[config.mk]
export PLATFORM = ihp-sg13g2
export DESIGN_NAME = approx_adder_pipe
export DESIGN_NICKNAME = d
export VERILOG_FILES = /design/src/rtl/approx_adder_pipe.sv
export SDC_FILE = /design/constraint.sdc
export NUM_CORES = 1
export LEC_CHECK = 0
export BUFFER_PORTS_ARGS = -buffer_cell sg13g2_buf_1
export CAP_MARGIN = 20
export CORE_MARGIN = 25
export CORE_UTILIZATION = 45
export DETAILED_ROUTE_END_ITERATION = 10
export PLACE_DENSITY = 0.66
export REMOVE_ABC_BUFFERS = 1
export SYNTH_ARGS = -nofsm -noshare
export SYNTH_HDL_FRONTEND = slang
export SYNTH_SLANG_ARGS = --single-unit
export TNS_END_PERCENT = 10
[constraint.sdc]
create_clock -name clk -period 1.8 [get_ports clk]
set_input_delay 0.27 -clock clk [delete_from_list [all_inputs] [get_ports clk]]
set_output_delay 0.27 -clock clk [all_outputs]
set_load 0.005 [all_outputs]
[src/rtl/approx_adder_pipe.sv]
// approx_adder_pipe: segmented, valid/ready pipelined adder with an optional
// approximate carry chain across the lowest APPROX_SEGS segments.
// Optional feature macro: APPROX_ADDER_ERRCNT_EN adds err/err_cnt/clr and
// an exact reference sum that travels with each transaction.

// One segment adder. In approximate mode the carry handed upward is the
// MSB generate term instead of the real carry-out.
module approx_adder_seg #(
    parameter int SEG    = 8,
    parameter bit APPROX = 1'b0
) (
    input  logic [SEG-1:0] a_seg,
    input  logic [SEG-1:0] b_seg,
    input  logic           cin,
    input  logic           mode,
    output logic [SEG-1:0] s,
    output logic           cnext
);
    logic [SEG:0] full;

    assign full  = {1'b0, a_seg} + {1'b0, b_seg} + {{SEG{1'b0}}, cin};
    assign s     = full[SEG-1:0];
    assign cnext = (APPROX && mode) ? (a_seg[SEG-1] & b_seg[SEG-1]) : full[SEG];
endmodule

module approx_adder_pipe #(
    parameter int W           = 32,
    parameter int SEG         = 8,
    parameter int APPROX_SEGS = 1
) (
    input  logic         clk,
    input  logic         rst,
    input  logic         in_valid,
    output logic         in_ready,
    input  logic [W-1:0] a,
    input  logic [W-1:0] b,
    input  logic         cin,
    input  logic         mode,
    output logic         out_valid,
    input  logic         out_ready,
    output logic [W-1:0] sum,
    output logic         cout
`ifdef APPROX_ADDER_ERRCNT_EN
    ,
    output logic         err,
    output logic [15:0]  err_cnt,
    input  logic         clr
`endif
);
    localparam int NSEG = W / SEG;

    // Stage k registers hold the transaction after segment k has been added.
    // Operands are stored pre-shifted so the next unprocessed segment always
    // sits in the low SEG bits.
    logic [NSEG-1:0]          vld_pipe;
    logic [NSEG-1:0][W-1:0]   a_q, b_q, s_q;
    logic [NSEG-1:0]          c_q, m_q;

    // Stage inputs: ports for stage 0, previous stage registers otherwise.
    logic [NSEG-1:0][W-1:0]   a_in, b_in, s_in, s_new;
    logic [NSEG-1:0]          c_in, m_in, v_in, c_nx;
    logic [NSEG-1:0][SEG-1:0] seg_sum;
    logic [NSEG-1:0]          rdy;

`ifdef APPROX_ADDER_ERRCNT_EN
    logic [NSEG-1:0][W:0]     r_q, r_in;
`endif

    genvar k;
    generate
        for (k = 0; k < NSEG; k++) begin : g_stage
            if (k == 0) begin : g_first
                assign a_in[k] = a;
                assign b_in[k] = b;
                assign s_in[k] = '0;
                assign c_in[k] = cin;
                assign m_in[k] = mode;
                assign v_in[k] = in_valid;
`ifdef APPROX_ADDER_ERRCNT_EN
                assign r_in[k] = {1'b0, a} + {1'b0, b} + {{W{1'b0}}, cin};
`endif
            end else begin : g_next
                assign a_in[k] = a_q[k-1];
                assign b_in[k] = b_q[k-1];
                assign s_in[k] = s_q[k-1];
                assign c_in[k] = c_q[k-1];
                assign m_in[k] = m_q[k-1];
                assign v_in[k] = vld_pipe[k-1];
`ifdef APPROX_ADDER_ERRCNT_EN
                assign r_in[k] = r_q[k-1];
`endif
            end

            // Stage k can load when the downstream side drains or any stage
            // from k upward is empty (closed form of !valid_k | ready_k+1).
            assign rdy[k] = out_ready | ~(&vld_pipe[NSEG-1:k]);

            approx_adder_seg #(
                .SEG    (SEG),
                .APPROX (k < APPROX_SEGS)
            ) u_seg (
                .a_seg (a_in[k][SEG-1:0]),
                .b_seg (b_in[k][SEG-1:0]),
                .cin   (c_in[k]),
                .mode  (m_in[k]),
                .s     (seg_sum[k]),
                .cnext (c_nx[k])
            );

            // Not-yet-computed sum bits are zero, so OR-ing places the segment.
            assign s_new[k] = s_in[k] | (W'(seg_sum[k]) << (k * SEG));
        end
    endgenerate

    // Pipeline registers: each stage advances when its ready is high.
    always_ff @(posedge clk) begin
        if (rst) begin
            vld_pipe <= '0;
            s_q      <= '0;
            c_q      <= '0;
        end else begin
            for (int i = 0; i < NSEG; i++) begin
                if (rdy[i]) begin
                    vld_pipe[i] <= v_in[i];
                    if (v_in[i]) begin
                        a_q[i] <= a_in[i] >> SEG;
                        b_q[i] <= b_in[i] >> SEG;
                        m_q[i] <= m_in[i];
                        s_q[i] <= s_new[i];
                        c_q[i] <= c_nx[i];
                    end
                end
            end
        end
    end

    assign in_ready  = rdy[0];
    assign out_valid = vld_pipe[NSEG-1];
    assign sum       = s_q[NSEG-1];
    assign cout      = c_q[NSEG-1];

    // Last-stage operand/mode copies have no consumer.
    logic unused_tail;
    assign unused_tail = ^{a_q[NSEG-1], b_q[NSEG-1], m_q[NSEG-1]};

`ifdef APPROX_ADDER_ERRCNT_EN
    // Exact reference sum rides alongside the transaction.
    always_ff @(posedge clk) begin
        for (int i = 0; i < NSEG; i++) begin
            if (rdy[i] && v_in[i]) r_q[i] <= r_in[i];
        end
    end

    assign err = out_valid && ({cout, sum} != r_q[NSEG-1]);

    // Saturating count of erroneous results actually consumed downstream.
    always_ff @(posedge clk) begin
        if (rst || clr)
            err_cnt <= '0;
        else if (out_valid && out_ready && err && err_cnt != 16'hFFFF)
            err_cnt <= err_cnt + 16'd1;
    end
`endif
endmodule

==> results of run 1 <==
-- how the worst min path moves through the flow --
| stage | endpoint | slack [ns] | depth (start not counted) |
|---|---|---|---|
| detailed placement | b_in[66] | 0.28 | 2 |
| CTS | a_in[37] | 0.03 | 3 |
| floorplan | a_in[66] | 0.26 | 2 |
| global placement | a_in[66] | 0.28 | 2 |
| finish | a_in[37] | 0.06 | 3 |
| global route | a_in[37] | 0.03 | 3 |
-- synth_stat cells, drive strengths merged --
library cell	n
a21oi	103
or3	8
and3	6
buf	60
xnor2	47
or4	1
and2	9
inv	23
nand2b	7
or2	2
a221oi	5
nor2	50
nand2	153
nor2b	1
nor3	15
a21o	4
a22oi	4
o21ai	39
nand3	24
tiehi	1
nor4	2
nand3b	5
xor2	7
mux2	95
dfrbpq	184
-- report_power, final --
part / internal, W / switching (W) / total, W
clock: 0.00265 / 0.00126 / 0.00391
combinational: 0.000738 / 0.000659 / 0.00140
sequential: 0.00627 / 0.000337 / 0.00661
-- worst max-delay path: cells and delay by family (launching register included) --
| family | cells | cell delay, ns |
|---|---|---|
| DFF | 1 | 0.20 |
| AOI/OAI and AO/OA | 1 | 0.05 |
| buffers and inverters | 3 | 0.49 |
| and+or+nand+nor | 5 | 0.57 |
-- area by class of cell --
| type | count | share of cell area (%) |
|---|---|---|
| multi-input cells | 587 | 32.1 |
| clock inverters | 8 | 0.223 |
| inverters | 23 | 0.641 |
| repair buffers | 164 | 6.35 |
| flip-flops and latches | 184 | 46.1 |
| tie cells | 184 | 6.84 |
| clock buffers | 49 | 7.70 |
-- metrics by stage --
step / instances / setup TNS, ns / setup WS [ns] / total power [W]
floorplan: 978 / -61.52 / -0.928 / 0.00770
global placement: 1142 / 0 / 0.259 / 0.00801
detailed placement: 1142 / 0 / 0.227 / 0.00806
CTS: 1199 / 0 / 0.367 / 0.0120
global route: 1199 / 0 / 0.218 / 0.0124
finish: 1199 / 0 / 0.387 / 0.0119
-- cells by family after synthesis --
| family | Yosys count | synth area share (%) |
|---|---|---|
| xor gates and xnor gates | 54 | 4.90 |
| and+or+nand+nor | 283 | 14.3 |
| muxes | 95 | 10.8 |
| other | 1 | 0.0453 |
| AOI/OAI and AO/OA | 155 | 9.16 |
| DFF | 184 | 56.3 |
| buffers and inverters | 83 | 4.50 |
-- layer usage --
metal / vias to the layer above / track usage (%)
Metal3: 47 / 10.4
Metal4: 0 / 0
Metal5: - / 0
Metal1: 3530 / -
Metal2: 2581 / 15.4
-- state kept, by name (all words and copies together), names as in the netlist --
register and count:
a_in 48, b_in 48, c_q 4, s_in 48
sum 32, vld_pipe 4
==> impl_metrics.json, run 1 <==
{
  "die_height_um": 239,
  "initialDrtViolationCount": 262,
  "cts-root-buf": "buf_8",
  "antenna_found_initial": 0,
  "finalSetupViolations": 0,
  "tritoncts": "done",
  "grt_pass1_wl_um": 42700,
  "cts_resized": 0,
  "dr.pass1.iters": 4,
  "fillers": 1890,
  "drt-metal2-wl_um": 14300,
  "hpwl_um": 20900,
  "hold_violations": 0,
  "cts.sinks": 184,
  "final_antenna_net_count": 0,
  "dpl_cell_area_mm2": 0.0180,
  "cp_slowest_cell": "dfrbpq_1",
  "powerDensity_mw_per_mm2": 610,
  "ys_seq_area_share_pct": 56.3,
  "cts_setup_buffers": 0,
  "io_buffers": 104,
  "regArea_mm2": 0.00901,
  "vias": 6158,
  "yosysWarnings": 1,
  "cts_hold_buf": 0,
  "critical_path.startpoint": "vld_pipe[2]",
  "r2r-end": "s_in[35]",
  "ys_ff_latch": 184,
  "drcViolationCount": 0,
  "design_area_mm2": 0.0195,
  "r2r-start": "vld_pipe[2]",
  "wire_per_inst_um": 22.0,
  "initial_utilization_pct": 45.9,
  "max_clock_freq_ghz": 0.708,
  "rr_worst_depth": 9,
  "tightest_slew_ns": 0.407,
  "clk_pin_slew_ns": 0.03,
  "grt_pass1_vias": 6652,
  "gr-total-overflow": 0,
  "drt_wl_total_um": 26400,
  "synth_area_leaders": "dfrbpq_1, mux2_1, nand2_1, a21oi_1, xnor2_1",
  "arrival_ns": 1.67,
  "wl_metal4_um": 179,
  "ir_worst_vdd_uv": 9660,
  "min_from": "a[13]",
  "layout_common_cells": "dfrbpq_1, tiehi, nand2_1",
  "skew_ns": 0.00429,
  "cts_buffer_depth": 3,
  "cts_inserted_buffers": 49,
  "rsz0062_at_grt": "false",
  "synth_cell_types": 33,
  "synth_top_area_cell": "dfrbpq_1",
  "slew_violations": 0,
  "status": "complete, but fails checks",
  "grt_max_degree": 17,
  "highest_layer": "Metal4",
  "multi_input_area_mm2": 0.00627,
  "grtUsageTotal_pct": 6.33,
  "die_x_um": 239,
  "utilization_pct": 56.0,
  "num_antenna_cells": 0,
  "start_kind": "flop",
  "timing.final.crit_share_pct": 78.5,
  "place_congestion": 0.485,
  "rows": 49,
  "syn_avg_cell_area_um2": 18.7,
  "violations": "max-fanout violations",
  "synth_cells": 855,
  "layout-drive-gt1-share_pct": 5.75,
  "finalNetCount": 1263,
  "final.min_clock_period_ns": 1.41,
  "crit_end": "s_in[35]",
  "drv_cap": 0,
  "clock_latency_ns": 0.37,
  "max_stage_delay_ns": 0.20,
  "crit_type": "flop to flop",
  "well_tap_count": 0,
  "slew_headroom_pct": 83.8,
  "vias_per_cell": 5.14,
  "hold_slack_ns": 0.0563,
  "syn_to_final_growth_pct": 22.0,
  "crit_required_ns": 2.06,
  "fanout_violations": 1,
  "cts_max_level": 5,
  "p_leak_nw": 1060,
  "die_area_mm2": 0.0569,
  "metal3_length_um": 11900,
  "core_mm2": 0.0349,
  "crit_fanout": 8,
  "io-pin-count": 105,
  "r2r_slack_ns": 0.39,
  "yosysTopAreaCellShare_pct": 56.3,
  "mappedNetlistArea_mm2": 0.0160,
  "crit_chain": "nand3b_1 > buf_1 > or3_1 > nand2_2 > buf_1 > buf_1 > nand2_1 > o21ai_1 > and2_1",
  "hold_class": "input port to flop",
  "critPathMostFrequentCell": "buf_1",
  "end_kind": "flop"
}
Power figures use the tool's default switching activity.
==> run 2, diff against run 1 <==
clock period = 1.3 ns   (was 1.8 ns; I/O delays follow)
==> impl_metrics.json, run 2 (synthesized netlist as in run 1, its figures left out) <==
{
  "io-pin-count": 105,
  "rows": 49,
  "cts_buffer_depth": 3,
  "min_from": "b[14]",
  "start_kind": "flop",
  "num_antenna_cells": 0,
  "die_height_um": 239,
  "slew_violations": 0,
  "layout_common_cells": "tiehi, dfrbpq_1, buf_1",
  "syn_to_final_growth_pct": 30.0,
  "hpwl_um": 21400,
  "drv_cap": 0,
  "cts_max_level": 5,
  "vias_per_cell": 5.05,
  "grtUsageTotal_pct": 6.52,
  "rr_worst_depth": 8,
  "io_buffers": 104,
  "r2r-end": "s_in[35]",
  "hold_class": "input port to flop",
  "gr-total-overflow": 0,
  "antenna_found_initial": 0,
  "fanout_violations": 1,
  "final.min_clock_period_ns": 1.24,
  "skew_ns": 0.0190,
  "die_area_mm2": 0.0569,
  "cts.sinks": 184,
  "utilization_pct": 59.7,
  "initialDrtViolationCount": 268,
  "violations": "max-fanout violations",
  "die_x_um": 239,
  "tritoncts": "done",
  "finalWorstSetupSlack_ns": 0.0625,
  "max_clock_freq_ghz": 0.808,
  "cts-root-buf": "buf_8",
  "layout-drive-gt1-share_pct": 7.88,
  "finalSetupViolations": 0,
  "crit_cells": 3,
  "core_mm2": 0.0349,
  "grt_max_degree": 17,
  "p_leak_nw": 1010,
  "r2r-start": "vld_pipe[3]",
  "initial_utilization_pct": 45.9,
  "place_congestion": 0.481,
  "crit_chain": "nand3b_1 > or3_2 > buf_8",
  "hold_slack_ns": 0.0219,
  "regArea_mm2": 0.00902,
  "finalNetCount": 1346,
  "end_kind": "output pin",
  "crit_required_ns": 1.11,
  "max_stage_delay_ns": 0.26,
  "ir_worst_vdd_uv": 23400,
  "clk_pin_slew_ns": 0.03,
  "critical_path.startpoint": "vld_pipe[3]",
  "vias": 6479,
  "wire_per_inst_um": 21.7,
  "drt_wl_total_um": 27900,
  "crit_type": "flop to output pin",
  "clock_latency_ns": 0.38,
  "well_tap_count": 0,
  "design_area_mm2": 0.0208,
  "drcViolationCount": 0,
  "hold_violations": 0,
  "multi_input_area_mm2": 0.00630,
  "timing.critical_path.buf_inv": 1,
  "status": "complete, but fails checks",
  "crit_end": "in_ready",
  "grt_pass1_vias": 6863,
  "arrival_ns": 1.04,
  "tightest_slew_ns": 0.210,
  "mostFrequentLayoutCell": "tiehi",
  "critPathTopFamily": "simple AND/OR/NAND/NOR gates",
  "crit_fanout": 4,
  "cts_inserted_buffers": 49,
  "slew_headroom_pct": 91.6,
  "cp_slowest_cell": "or3_2",
  "place_ws_ns": -0.0272,
  "timing.final.crit_share_pct": 95.2,
  "grt_pass1_wl_um": 44000,
  "r2r_slack_ns": 0.10,
  "dr.pass1.iters": 4,
  "powerDensity_mw_per_mm2": 803,
  "dpl_cell_area_mm2": 0.0185,
  "rsz0062_at_grt": "true",
  "final_antenna_net_count": 0,
  "fillers": 1823
}
==> run 2: worst reg2reg max path: stages (launching register included) <==
cell	delay [ns]
dfrbpq_2	0.19
nand3b_1	0.12
or3_2	0.26
nand2_2	0.07
buf_4	0.12
buf_2	0.12
nand2_1	0.06
o21ai_1	0.05
and2_1	0.11
==> run 2: metrics by stage <==
step	cells	total power [W]	TNS (ns)
after floorplan	978	0.0107	-99.17
after global placement	1178	0.0112	-0.00864
after detailed placement	1178	0.0112	-0.300
after CTS	1275	0.0168	0
after global routing	1282	0.0174	-0.0293
final	1282	0.0167	0
==> run 2: metal layers <==
layer | routed length, um | track usage (%) | vias up
Metal1 | - | - | 3695
Metal2 | 15500 | 16.2 | 2739
Metal3 | 12200 | 10.5 | 45
Metal4 | 222 | 0 | 0
Metal5 | 0 | 0 | -
==> run 2: repair_timing <==
action | 4_1_cts | 5_1_grt
hold endpoints to repair | 40 | 4
setup endpoints to repair | 1 | 54
pin swaps | 1 | 3
gates resized for setup | 0 | 14
gates cloned | 0 | 0
setup buffers | 1 | 3
hold buffers | 40 | 4
==> run 2: cell type report <==
type	instances	area share, %
Tie cell	184	6.41
Multi-Input combinational cell	587	30.3
Sequential cell	184	43.3
Clock inverter	8	0.209
Clock buffer	49	7.23
Timing Repair Buffer	247	12.0
Inverter	23	0.601
==> run 2: how the worst min path moves through the flow <==
stage	slack, ns	depth (start not counted)	end
6_report	0.02	2	b_in[38]
5_1_grt	0.007	2	a_in[39]
4_1_cts	0.00005	2	a_in[39]
3_5_place_dp	0.28	2	a_in[68]
3_3_place_gp	0.28	2	a_in[66]
2_1_floorplan	0.25	1	s_in[100]
==> run 2: report_power, final <==
group	switching [W]	total, W	internal (W)
combinational	0.000974	0.00214	0.00116
clock	0.00176	0.00543	0.00367
sequential	0.000454	0.00914	0.00868
==> run 3, diff against run 2 <==
CORE_ASPECT_RATIO = 0.6   (was default)
SLEW_MARGIN = 10   (was default)
==> impl_metrics.json, run 3 (synthesized netlist as in run 1, its figures left out) <==
{
  "die_height_um": 196,
  "hold_class": "input port to flop",
  "grt_max_degree": 17,
  "gr-total-overflow": 0,
  "drv_cap": 0,
  "vias_per_cell": 5.07,
  "clk_pin_slew_ns": 0.03,
  "initial_utilization_pct": 45.9,
  "hold_violations": 0,
  "dpl_cell_area_mm2": 0.0185,
  "skew_ns": 0.00638,
  "holdPathStages": 2,
  "arrival_ns": 1.51,
  "final.setup.tns_ns": 0,
  "finalSetupViolations": 0,
  "vias": 6461,
  "clkPwrFrac_pct": 32.4,
  "p_int_w": 0.0135,
  "hpwl_um": 21700,
  "well_tap_count": 0,
  "tightest_slew_ns": 0.228,
  "final.min_clock_period_ns": 1.27,
  "powerDensity_mw_per_mm2": 808,
  "grt_pass1_vias": 6949,
  "grt_pass1_wl_um": 44300,
  "min_from": "b[26]",
  "drt_wl_total_um": 27700,
  "max_clock_freq_ghz": 0.789,
  "crit_required_ns": 1.54,
  "ir_worst_vdd_uv": 14600,
  "io-pin-count": 105,
  "hold_slack_ns": 0.0257,
  "slew_headroom_pct": 90.9,
  "crit_fanout": 4,
  "finalNetCount": 1339,
  "cts.sinks": 184,
  "wire_per_inst_um": 21.8,
  "cts_inserted_buffers": 49,
  "rsz0062_at_grt": "true",
  "p_sw_share_pct": 19.4,
  "status": "complete, but fails checks",
  "comb_power_share_pct": 13.1,
  "initialDrtViolationCount": 224,
  "r2r-end": "sum[30]",
  "dr.pass1.iters": 4,
  "clock_latency_ns": 0.37,
  "pwr-share-seq_pct": 54.4,
  "r2r-start": "a_in[96]",
  "violations": "max-fanout violations",
  "io_buffers": 104,
  "place_congestion": 0.485,
  "power.switching_w": 0.00326,
  "drcViolationCount": 0,
  "cts_buffer_depth": 3,
  "timing.final.crit_share_pct": 97.5,
  "antenna_found_initial": 0,
  "grtUsageTotal_pct": 6.51,
  "r2r_slack_ns": 0.03,
  "num_antenna_cells": 0,
  "design_area_mm2": 0.0208,
  "die_area_mm2": 0.0576,
  "core_mm2": 0.0349,
  "utilization_pct": 59.6,
  "total_power_w": 0.0168,
  "tritoncts": "done",
  "fillers": 1817,
  "rr_worst_depth": 8,
  "worstHoldEndpoint": "b_in[50]",
  "crit_type": "flop to flop",
  "end_kind": "flop",
  "fanout_violations": 1,
  "final_antenna_net_count": 0,
  "mostFrequentLayoutCell": "tiehi",
  "syn_to_final_growth_pct": 29.9,
  "rows": 38,
  "layout-drive-gt1-share_pct": 8.16,
  "layout_common_cells": "tiehi, dfrbpq_1, buf_1",
  "cts_max_level": 5,
  "start_kind": "flop",
  "cts-root-buf": "buf_8",
  "slew_violations": 0,
  "die_x_um": 294,
  "p_leak_nw": 1020
}
==> run 3: cell types whose count changed in the layout (fill, tap and decap cells not counted), moves of 2 or more <==
cell | previous run | this run
buf_4 | 10 | 5
buf_1 | 165 | 158
dlygate4sd3_1 | 44 | 42
buf_2 | 16 | 21
==> run 3: layout make-up <==
type,instances,area (um^2),share of cell area (%)
Clock buffer,49,1500,7.24
Inverter,23,125,0.602
Clock inverter,8,43.5,0.209
Timing Repair Buffer,240,2450,11.8
Tie cell,184,1340,6.42
Multi-Input combinational cell,587,6310,30.4
Sequential cell,184,9020,43.4
==> run 3: worst max-delay path by stage <==
stage	cells past startpoint	from	endpoint
after CTS	7	b_in[64]	s_in[118]
after detailed placement	8	out_ready	a_in[35]
after floorplan	5	out_ready	a_in[32]
final	8	a_in[96]	sum[30]
after global placement	8	out_ready	b_in[38]
after global routing	8	a_in[96]	sum[31]
==> run 3: critical path, cell delays in order (launching register included) <==
cell and delay, ns:
dfrbpq_1 0.22, a21oi_1 0.14, nor4_2 0.16, nor3_2 0.09, buf_1 0.10, o21ai_1 0.14, a21o_1 0.14, nand3_1 0.08
a21oi_1 0.08
==> run 3: stage by stage <==
stage / worst slack (ns) / instances
floorplan: -1.35 / 978
global placement: 0.0128 / 1174
detailed placement: -0.0234 / 1175
CTS: 0.00165 / 1271
global route: -0.110 / 1275
finish: 0.0324 / 1275
==> run 3: what timing repair did <==
| action | in CTS | in global routing |
|---|---|---|
| pin swaps | 0 | 2 |
| setup endpoints to repair | 2 | 19 |
| hold endpoints to repair | 39 | 3 |
| setup buffers | 0 | 1 |
| hold buffers | 39 | 3 |
| resized for setup | 2 | 8 |
==> run 3: layer usage <==
layer | GRT usage, % | routed length, um
Metal2 | 15.2 | 14800
Metal3 | 11.2 | 12700
Metal4 | 0.00744 | 214
Metal5 | 0 | 0
==> run 3: power groups by stage <==
stage,clock network [W],logic [W],registers (W)
floorplan,0,0.00159,0.00907
global placement,0,0.00204,0.00920
detailed placement,0,0.00209,0.00922
CTS,0.00553,0.00219,0.00916
global route,0.00577,0.00246,0.00924
finish,0.00545,0.00220,0.00915
